--- config.mk ---
export PLATFORM = asap7
export DESIGN_NAME = nios2core_keypio
export DESIGN_NICKNAME = d
export VERILOG_FILES = /design/src/rtl/nios2core_keypio.sv
export SDC_FILE = /design/constraint.sdc
export NUM_CORES = 1
export LEC_CHECK = 0
export ABC_AREA = 0
export BUFFER_PORTS_ARGS = -buffer_cell BUFx2_ASAP7_75t_R
export CAP_MARGIN = 5
export CORE_ASPECT_RATIO = 1.5
export CORE_MARGIN = 1
export CORE_UTILIZATION = 52
export CORNER = WC
export DETAILED_ROUTE_END_ITERATION = 10
export PLACE_DENSITY = 0.78
export SYNTH_ARGS = -nofsm -noshare
export SYNTH_HDL_FRONTEND = slang
export SYNTH_SLANG_ARGS = --single-unit
--- constraint.sdc ---
# times in ps, capacitances in fF
create_clock -name clk -period 520 [get_ports clk]
set_input_delay 52 -clock clk [delete_from_list [all_inputs] [get_ports clk]]
set_output_delay 52 -clock clk [all_outputs]
set_load 2 [all_outputs]
--- src/rtl/nios2core_keypio.sv ---
// nios2core_keypio
// ----------------
// Avalon-MM s1 slave PIO for push-keys and LEDs on the Nios II data master.
// Key inputs are synchronised, debounced on a prescaled sample tick, and their
// rising edges are latched into a write-1-to-clear capture register that can
// raise a maskable level interrupt. A plain output register drives the LEDs.
//
// Ports:
//   clk        system clock, all logic on its rising edge
//   reset_n    synchronous active-low reset
//   address    Avalon word address (0 keys, 1 irq mask, 2 LED readback, 3 edges)
//   chipselect Avalon slave select
//   write_n    Avalon write strobe, active-low
//   writedata  Avalon write data (only [WIDTH-1:0] used)
//   readdata   Avalon read data, registered, loaded every cycle from address
//   in_port    asynchronous key inputs
//   out_port   LED output register
//   irq        level interrupt, active-high
module nios2core_keypio #(
  parameter int unsigned      WIDTH           = 3,
  parameter int unsigned      DEBOUNCE_CYCLES = 50000,
  parameter logic [WIDTH-1:0] RESET_OUT       = '0
) (
  input  logic             clk,
  input  logic             reset_n,
  input  logic [1:0]       address,
  input  logic             chipselect,
  input  logic             write_n,
  input  logic [31:0]      writedata,
  output logic [31:0]      readdata,
  input  logic [WIDTH-1:0] in_port,
  output logic [WIDTH-1:0] out_port,
  output logic             irq
);

  typedef enum logic [1:0] {
    ADDR_KEYS  = 2'd0,
    ADDR_MASK  = 2'd1,
    ADDR_LEDS  = 2'd2,
    ADDR_EDGES = 2'd3
  } addr_e;

  // A one-cycle period still needs a 1-bit counter that simply stays at 0.
  localparam int unsigned      CNT_W    = (DEBOUNCE_CYCLES > 1) ? $clog2(DEBOUNCE_CYCLES) : 1;
  localparam logic [CNT_W-1:0] CNT_LAST = CNT_W'(DEBOUNCE_CYCLES - 1);

  logic [CNT_W-1:0] presc_cnt;
  logic             tick;

  logic [WIDTH-1:0] sync_s1, sync_s2;
  logic [WIDTH-1:0] smp, deb, deb_q;
  logic [WIDTH-1:0] agree, rise;
  logic [WIDTH-1:0] edgecapture, irq_mask;
  logic [WIDTH-1:0] clr;
  logic [WIDTH-1:0] rd_sel;
  logic             wr_en;

  // Upper write-data bits are architecturally ignored.
  logic unused_wdata;
  assign unused_wdata = ^writedata;

  assign wr_en = chipselect && !write_n;
  assign tick  = (presc_cnt == CNT_LAST);
  assign rise  = deb & ~deb_q;
  // A bit is accepted only when this tick's sample matches the previous one.
  assign agree = ~(sync_s2 ^ smp);

  // NOTE: every variable written here gets a default before the case, so no
  // path leaves it unassigned and no latch is inferred.
  always_comb begin
    rd_sel = '0;
    clr    = '0;
    if (wr_en && addr_e'(address) == ADDR_EDGES) begin
      clr = writedata[WIDTH-1:0];
    end
    unique case (addr_e'(address))
      ADDR_KEYS:  rd_sel = deb;
      ADDR_MASK:  rd_sel = irq_mask;
      ADDR_LEDS:  rd_sel = out_port;
      ADDR_EDGES: rd_sel = edgecapture;
      default:    rd_sel = '0;
    endcase
  end

  // NOTE: reset is sampled on the clock edge (synchronous), so it sits inside
  // the clocked branch rather than in the sensitivity list.
  always_ff @(posedge clk) begin
    if (!reset_n) begin
      readdata    <= '0;
      out_port    <= RESET_OUT;
      irq_mask    <= '0;
      edgecapture <= '0;
      irq         <= 1'b0;
      sync_s1     <= '0;
      sync_s2     <= '0;
      smp         <= '0;
      deb         <= '0;
      deb_q       <= '0;
      presc_cnt   <= '0;
    end else begin
      // NOTE: non-blocking assignments make every register below see the
      // pre-edge value of the others, which is what the pipeline relies on.
      sync_s1 <= in_port;
      sync_s2 <= sync_s1;

      // Free-running; bus traffic never restarts it.
      presc_cnt <= tick ? '0 : presc_cnt + CNT_W'(1);

      if (tick) begin
        smp <= sync_s2;
        deb <= (deb & ~agree) | (sync_s2 & agree);
      end
      deb_q <= deb;

      // Set after clear, so a rise coinciding with a clear survives.
      edgecapture <= (edgecapture & ~clr) | rise;
      irq         <= |(edgecapture & irq_mask);

      if (wr_en && addr_e'(address) == ADDR_KEYS) out_port <= writedata[WIDTH-1:0];
      if (wr_en && addr_e'(address) == ADDR_MASK) irq_mask <= writedata[WIDTH-1:0];

      readdata <= 32'(rd_sel);
    end
  end

endmodule

==> results of run 1 <==
area by class of cell:
class                           instances  area (um^2)
Clock buffer                            7        0.773
Clock inverter                          1        0.102
Fill cell                             352         26.6
Inverter                               34         1.49
Multi-Input combinational cell        124         13.4
Sequential cell                        44         12.8
Tap cell                               70         2.04
Tie cell                               29         1.27
Timing Repair Buffer                   23         1.68
cells in the mapped netlist (all sizes together):
cell,n
AND3,11
OR2,2
XOR2,2
AO21,2
TIELO,1
OR3,8
BUF,53
OR4,11
NOR3,1
OAI21,5
XNOR2,2
NOR2,8
AND5,4
DFFHQN,44
INV,34
AO32,3
AND4,2
OA21,6
OR5,1
OA211,17
NAND2,19
AND2,12
OA222,1
OA31,7
state kept, by name, indices dropped and copies added, names as in the netlist:
register     cells
deb              3
deb_q            3
edgecapture      3
irq              1
irq_mask         3
out_port         3
presc_cnt       16
readdata         3
smp              3
sync_s1          3
sync_s2          3
logic make-up after synthesis:
kind of cell              after synthesis
DFF                                    44
other                                   1
xor gates and xnor gates                4
AOI/OAI and AO/OA                      41
buffers and inverters                  87
and+or+nand+nor                        79
timing repair:
action | CTS | global route
hold buffers | 3 | 0
resized for setup | 0 | 0
hold endpoints to repair | 3 | 0
setup endpoints to repair | 0 | 0
metal layers:
layer / vias to the layer above / routed length, um / track usage
M1: 795 / - / -
M2: 993 / 152 / 0.103
M3: 87 / 239 / 0.134
M4: 32 / 35 / 0.0253
M5: 0 / 29 / 0.0289
M6: 0 / 0 / 0
M7: - / 0 / 0
path summary, 6_finish.rpt:
kind                            cells past startpoint  slack (ps)             end
worst max register to register                      4          77   presc_cnt[12]
worst min register to register                      1          65      sync_s2[1]
worst max-delay path                                4          77   presc_cnt[12]
worst min-delay path                                3           8  edgecapture[2]
worst max-delay path, delay by kind of cell, from the launching register on:
family / cells / cell delay, ps
AOI/OAI and AO/OA: 2 / 143
DFF: 1 / 115
and+or+nand+nor: 2 / 180
report_power, final:
group	leakage, nW	switching (mW)	internal, mW
clock network	15.0	0.0255	0.0215
registers	114	0.00116	0.0801
logic	249	0.00689	0.00460
stage by stage:
stage | setup WS, ps | util | hold slack [ps] | std cells
final | 76.8 | 0.558 | 7.74 | 332
after global routing | 68.8 | 0.558 | 2.62 | 332
after CTS | 79.1 | 0.558 | 7.11 | 332
after detailed placement | 86.0 | 0.540 | 72.3 | 321
after global placement | 85.5 | 0.540 | 71.9 | 321
after floorplan | 63.4 | - | 61.6 | 284
==> flow_summary_export.csv, run 1 <==
group,metric,value,unit
grt,grt_max_degree,29,
yosys,main_combinational_cell_family_by_area_after_synthesis,"simple AND/OR/NAND/NOR gates",
sta,final_cycle_utilization_of_the_critical_path,0.852,
clock_network,clk_latency,85,ps
floorplanning,die_area,98.0,um^2
min_path,hold_path_class,"primary input to register",
yosys,syn_avg_cell_area,0.126,um^2
yosys,synth_top_cell_by_area,"DFFHQNx1",
run,cap_viol_max_count,0,
grt,grt_first_pass_wirelength,752,um
setup_path,critical_path.startpoint,"presc_cnt[2]",
setup_path,timing_worst_setup_path_type,"register to register",
power,powerDensity,4170,mW/mm^2
floorplanning,fp.coreArea,60.2,um^2
outcome,status,"finished, final reports clean",
drt,post_dr_wirelength_cell,1.37,um
sta,setup_viol,0,
setup_path,crit_required,602,ps
setup_path,sequence_of_cells_on_the_critical_path,"OR4x1 -> OR5x1 -> OA31x2 -> OA211x2",
grt,grt_usage,0.0598,
sta,final-max-slew-violation-count,0,
sta,fin_worst_skew,10.9,ps
yosys,synthesis.instances,256,
sta,finalSetupTns,0,ps
sta,finalWorstPathRequiredPeriod,443,ps
setup_path,cp-start-kind,"register",
setup_path,critPathCaptureType,"register",
drt,route.vias.total,1907,
clock_network,cts_setup_buffers,0,
yosys,sequential_cell_area_fraction_in_the_yosys_report,0.399,
yosys,synth_compound_gate_area_share,0.168,
layout,antenna-diode-count,0,
drt,first_iter_violations,41,
grt,grt_overflow,0,
clock_network,cts_max_level,2,
yosys,ys_top_cells_by_area,"DFFHQNx1, BUFx2, OA211x2, NAND2x1, OA31x2",
placed_design,routabilityCongestion,0.503,
layout,final_cell_mix,"DFFHQNx1, INVx1, TIELOx1",
placed_design,placement.cell_area,32.5,um^2
setup_path,critPathMaxFanout,14,
yosys,synth_simple_gate_area_share,0.229,
drt,drt-pass1-iter-count,2,
sta,tightest_slew,132,ps
power,post-layout-total-power,140,uW
layout,drive_above_1_share,0.309,
clock_network,cts_tree,"done",
drt,remaining_drc_errors,0,
yosys,post_synth_xor_area_fraction,0.0199,
layout,post-route-cell-area,33.6,um^2
sta,maxSlewHeadroom,0.589,
drt,post_drt_via_cell_ratio,5.74,
yosys,synth-adder-area-share,0,
layout,final_net_count,302,
sta,rsz0062_at_grt,"no",
setup_path,timing.rr.start,"presc_cnt[2]",
clock_network,clock_sink_count,44,
sta,hold_violations,0,
clock_network,clockBufferDepth,2,
layout,most_common_cell_after_layout_fill_and_taps_aside,"DFFHQNx1",
setup_path,worst_path_max_delay_cell,"DFFHQNx1",
floorplanning,die_y,11.6,um
placed_design,detailed_placement_hpwl,356,um
clock_network,path_clk_slew,67,ps
clock_network,cts-buffers-inserted,5,
grt,grt_pass1_vias,1861,
placed_design,placement.io_buffers,18,
yosys,yosysWarnings,1,
setup_path,cpPeakStageDelay,115,ps
layout,syn_to_final_growth,4.40,%
drt,routed_wirelength,456,um
yosys,synth_cell_types,28,
floorplanning,num_rows,35,
yosys,synthesis.area,32.2,um^2
min_path,hp-start,"writedata[2]",
power,total_leakage_power,377,nW
floorplanning,boundaryPins,77,
clock_network,root_buffer,"BUFx2",
drt,detail-route-antenna-nets,0,
yosys,synth_top_area_share,0.399,
yosys,synth_seq_cells,44,
floorplanning,die-width,8.42,um
floorplanning,initial_core_utilization,0.534,
setup_path,worstPathArrival,525,ps
sta,fmax,2.26,GHz
power,irDropWorstVdd,939,uV
(Power assumes the default switching activity.)
==> run 2, diff against run 1 <==
--- a/config.mk
+++ b/config.mk
@@ -6,6 +6,7 @@
 export NUM_CORES = 1
 export LEC_CHECK = 0
 export ABC_AREA = 0
+export ABC_CLOCK_PERIOD_IN_PS = 520
 export BUFFER_PORTS_ARGS = -buffer_cell BUFx2_ASAP7_75t_R
 export CAP_MARGIN = 5
 export CORE_ASPECT_RATIO = 1.5
@@ -13,6 +14,7 @@
 export CORE_UTILIZATION = 52
 export CORNER = WC
 export DETAILED_ROUTE_END_ITERATION = 10
+export GPL_ROUTABILITY_DRIVEN = 0
 export PLACE_DENSITY = 0.78
 export SYNTH_ARGS = -nofsm -noshare
 export SYNTH_HDL_FRONTEND = slang
==> constraint.sdc (replaced) <==
# times in ps, capacitances in fF
create_clock -name clk -period 520 [get_ports clk]
set_input_delay 130 -clock clk [delete_from_list [all_inputs] [get_ports clk]]
set_output_delay 130 -clock clk [all_outputs]
set_load 2 [all_outputs]
==> flow_summary_export.csv, run 2 (same netlist as run 1, synthesis figures left out) <==
group,metric,value,unit
outcome,status,"finished, final reports clean",
grt,grt_max_degree,17,
drt,detail_route.wirelength.m2,150,um
layout,most_common_cell_after_layout_fill_and_taps_aside,"DFFHQNx1",
drt,drt-pass1-iter-count,2,
clock_network,post_cts.resized_instances,0,
sta,finalSetupTns,0,ps
clock_network,clockBufferDepth,2,
drt,first_iter_violations,58,
drt,detail-route-antenna-nets,0,
layout,layout.filler_cells,350,
setup_path,critPathCaptureType,"register",
layout,antenna-diode-count,0,
setup_path,cp_delay_by_family_top,"simple AND/OR/NAND/NOR gates",
min_path,hold_path_class,"register to register",
sta,finalWorstPathRequiredPeriod,444,ps
sta,fin_worst_skew,9.84,ps
setup_path,timing_worst_setup_path_type,"register to register",
sta,final_cycle_utilization_of_the_critical_path,0.854,
layout,drive_above_1_share,0.304,
floorplanning,die_y,11.6,um
power,post-layout-total-power,132,uW
grt,grt_usage,0.0615,
power,irDropWorstVdd,1070,uV
layout,syn_to_final_growth,3.31,%
drt,routed-wl-m3,245,um
grt,grt_pass1_vias,1899,
sta,final-max-slew-violation-count,0,
sta,rsz0062_at_grt,"no",
setup_path,sequence_of_cells_on_the_critical_path,"OR4x1 -> OR5x1 -> OA31x2 -> OA211x2",
sta,maxSlewHeadroom,0.686,
clock_network,cts_tree,"done",
floorplanning,fp.coreArea,60.2,um^2
grt,grt_overflow,0,
placed_design,placement.io_buffers,18,
drt,routed_wirelength,460,um
setup_path,register_to_register_setup_slack,76,ps
run,cap_viol_max_count,0,
floorplanning,die-width,8.42,um
sta,fmax,2.25,GHz
layout,largest_register,"presc_cnt",
clock_network,cts_setup_buffers,0,
setup_path,worstPathArrival,525,ps
setup_path,cp-start-kind,"register",
clock_network,cts_max_level,2,
clock_network,cts-buffers-inserted,5,
placed_design,detailed_placement_hpwl,359,um
floorplanning,initial_core_utilization,0.534,
drt,remaining_drc_errors,0,
clock_network,cts_hold_buf,0,
clock_network,clk_latency,83,ps
layout,regArea,12.8,um^2
floorplanning,num_rows,35,
layout,largest_register_ff_count,16,
layout,final_net_count,300,
setup_path,critPathMaxFanout,14,
layout,final_cell_mix,"DFFHQNx1, INVx1, TIELOx1",
drt,post_dr_wirelength_cell,1.39,um
clock_network,path_clk_slew,65,ps
layout,combined_area_of_the_multi_input_logic_cells,13.4,um^2
setup_path,critical_path_buf_inv_count,0,
setup_path,cpPeakStageDelay,113,ps
sta,hold_violations,0,
setup_path,worst_path_max_delay_cell,"DFFHQNx1",
drt,m4_length,37,um
clock_network,clock_sink_count,44,
drt,route.vias.total,1897,
floorplanning,boundaryPins,77,
clock_network,root_buffer,"BUFx2",
sta,tightest_slew,101,ps
drt,highest_routed_layer,"M5",
sta,setup_viol,0,
floorplanning,die_area,98.0,um^2
grt,grt_first_pass_wirelength,773,um
drt,post_drt_via_cell_ratio,5.75,
setup_path,crit_required,600,ps
power,powerDensity,3960,mW/mm^2
power,total_leakage_power,370,nW
## run 2: cell types whose count changed in the layout (fill, tap and decap cells not counted)
cell    delta
BUFx4f     +2
BUFx2      -2
INVx5      -1
INVx3      +1
BUFx10     -2
## run 2: layout make-up
cell class	instances	share of cell area
inverters	34	0.0447
flip-flops and latches	44	0.386
tie cells	29	0.0382
repair buffers	21	0.0461
clock buffers	7	0.0180
multi-input cells	124	0.404
clock inverters	1	0.00219
well taps	70	0.0614
## run 2: power breakdown
part / total, mW / internal, mW / switching, mW
Sequential: 0.0814 / 0.0801 / 0.00113
Combinational: 0.0115 / 0.00444 / 0.00685
Clock: 0.0389 / 0.0138 / 0.0250
Total: 0.132 / 0.0984 / 0.0330
## run 2: worst register-to-register path, stage delays in order, from the launching register on
cell and delay [ps]:
DFFHQNx1 113, OR4x1 71, OR5x1 111, OA31x2 72, OA211x2 75
## run 2: final timing paths
kind	from	end	cells past startpoint
worst min register to register	sync_s1[2]	sync_s2[2]	1
worst min-delay path	sync_s1[2]	sync_s2[2]	1
worst max register to register	presc_cnt[2]	presc_cnt[12]	4
worst max-delay path	presc_cnt[2]	presc_cnt[12]	4
## run 2: per-layer routing
metal,GRT usage,vias to the layer above
M7,0,-
M6,0,0
M5,0.0246,0
M4,0.0287,31
M3,0.140,81
M2,0.105,994
M1,-,791
## run 2: through the flow
step / instances / hold WS [ps] / utilization / setup slack [ps] / instance area [um^2]
floorplan: 284 / 71.7 / - / 63.4 / 33.4
global placement: 322 / 71.9 / 0.541 / 85.9 / 32.6
detailed placement: 322 / 72.4 / 0.541 / 84.3 / 32.6
CTS: 330 / 64.6 / 0.552 / 76.1 / 33.2
global route: 330 / 58.9 / 0.552 / 63.5 / 33.2
finish: 330 / 65.4 / 0.552 / 75.9 / 33.2
==> run 3, diff against run 2 <==
--- a/config.mk
+++ b/config.mk
@@ -9,9 +9,11 @@
 export ABC_CLOCK_PERIOD_IN_PS = 520
 export BUFFER_PORTS_ARGS = -buffer_cell BUFx2_ASAP7_75t_R
 export CAP_MARGIN = 5
+export CELL_PAD_IN_SITES_DETAIL_PLACEMENT = 2
+export CELL_PAD_IN_SITES_GLOBAL_PLACEMENT = 2
 export CORE_ASPECT_RATIO = 1.5
 export CORE_MARGIN = 1
-export CORE_UTILIZATION = 52
+export CORE_UTILIZATION = 32
 export CORNER = WC
 export DETAILED_ROUTE_END_ITERATION = 10
 export GPL_ROUTABILITY_DRIVEN = 0
==> flow_summary_export.csv, run 3 (same netlist as run 1, synthesis figures left out) <==
group,metric,value,unit
clock_network,clockBufferDepth,2,
sta,fin_worst_skew,6.80,ps
floorplanning,die_y,14.3,um
setup_path,critPathMaxFanout,14,
power,total_leakage_power,372,nW
grt,grt_usage,0.0467,
sta,hold_slack,68.3,ps
grt,grt_first_pass_wirelength,864,um
drt,routed-wl-m3,291,um
floorplanning,die_area,145,um^2
grt,grt_pass1_vias,2051,
power,net-switching-power,34.7,uW
layout,drive_above_1_share,0.304,
sta,rsz0062_at_grt,"no",
sta,final_cycle_utilization_of_the_critical_path,0.847,
sta,final-max-slew-violation-count,0,
outcome,status,"finished, final reports clean",
clock_network,root_buffer,"BUFx4",
power,power.internal,100,uW
sta,maxSlewHeadroom,0.665,
min_path,whs_path_depth,1,
power,post-layout-total-power,135,uW
setup_path,worstPathArrival,523,ps
clock_network,cts_tree,"done",
floorplanning,num_rows,45,
layout,layout.filler_cells,579,
sta,finalWorstPathRequiredPeriod,441,ps
drt,post_dr_wirelength_cell,1.52,um
sta,setup_viol,0,
layout,largest_register,"presc_cnt",
sta,fmax,2.27,GHz
drt,route.vias.total,1917,
clock_network,cts_max_level,2,
drt,drt-pass1-iter-count,2,
clock_network,clock_sink_count,44,
layout,syn_to_final_growth,5.30,%
sta,finalSetupTns,0,ps
run,cap_viol_max_count,0,
setup_path,critPathCaptureType,"register",
grt,grt_overflow,0,
clock_network,cts_hold_buf,0,
power,power_frac_seq,0.602,
setup_path,timing_worst_setup_path_type,"register to register",
layout,final_net_count,300,
floorplanning,fp.coreArea,99.1,um^2
drt,detail_route.wirelength.m2,176,um
placed_design,detailed_placement_hpwl,418,um
setup_path,crit_required,603,ps
floorplanning,boundaryPins,77,
sta,tightest_slew,107,ps
layout,most_common_cell_after_layout_fill_and_taps_aside,"DFFHQNx1",
power,powerDensity,3990,mW/mm^2
floorplanning,die-width,10.2,um
drt,post_drt_via_cell_ratio,5.48,
power,sw_frac_of_total,0.257,
floorplanning,initial_core_utilization,0.325,
layout,regArea,12.8,um^2
drt,routed_wirelength,531,um
clock_network,path_clk_slew,39,ps
clock_network,post_cts.resized_instances,0,
clock_network,cts-buffers-inserted,5,
min_path,hold_path_class,"register to register",
clock_network,clk_latency,84,ps
drt,remaining_drc_errors,0,
layout,final_cell_mix,"DFFHQNx1, INVx1, TIELOx1",
drt,m4_length,34,um
drt,detail-route-antenna-nets,0,
setup_path,cp-start-kind,"register",
layout,antenna-diode-count,0,
sta,hold_violations,0,
grt,grt_max_degree,17,
power,comb_power_share,0.086,
power,power.share.clock,0.312,
setup_path,worst_r2r_path_depth,4,
clock_network,cts_setup_buffers,0,
layout,combined_area_of_the_multi_input_logic_cells,13.4,um^2
placed_design,placement.io_buffers,18,
drt,first_iter_violations,26,
layout,largest_register_ff_count,16,
power,irDropWorstVdd,1190,uV
[run 3: area by class of cell]
| class | count | area share |
|---|---|---|
| multi-input cells | 124 | 0.396 |
| repair buffers | 21 | 0.0452 |
| tie cells | 29 | 0.0374 |
| inverters | 34 | 0.0439 |
| flip-flops and latches | 44 | 0.379 |
| clock inverters | 3 | 0.00645 |
| well taps | 90 | 0.0775 |
| clock buffers | 5 | 0.0151 |
[run 3: worst max-delay path, cell delays in order (launching register included)]
cell and delay, ps:
DFFHQNx1 111, OR4x1 71, OR5x1 112, OA31x2 73, OA211x2 72
[run 3: path summary, 6_finish.rpt]
path | start | slack [ps] | endpoint
max | presc_cnt[1] | 79 | presc_cnt[12]
min | sync_s1[2] | 68 | sync_s2[2]
max reg2reg | presc_cnt[1] | 79 | presc_cnt[12]
min reg2reg | sync_s1[2] | 68 | sync_s2[2]
[run 3: metrics by stage]
step	instance area (um^2)	worst slack, ps	std cells	utilization
after floorplan	33.4	63.4	284	-
after global placement	33.2	81.0	342	0.335
after global routing	33.9	63.5	350	0.342
final	33.9	79.3	350	0.342
after detailed placement	33.2	80.4	342	0.335
after CTS	33.9	76.1	350	0.342
[run 3: power groups by stage]
stage / clock (mW) / combinational [mW] / sequential [mW]
final: 0.0422 / 0.0116 / 0.0814
after global routing: 0.0457 / 0.0124 / 0.0815
after CTS: 0.0435 / 0.0116 / 0.0814
after detailed placement: 0 / 0.0116 / 0.0847
after global placement: 0 / 0.0115 / 0.0847
after floorplan: 0 / 0.0121 / 0.0848
[run 3: metal layers]
layer,vias up,share of wire,track usage
M1,791,-,-
M5,0,0.055,0.0224
M4,29,0.064,0.0195
M2,1036,0.33,0.0722
M6,0,0,0
M3,61,0.55,0.109
M7,-,0,0
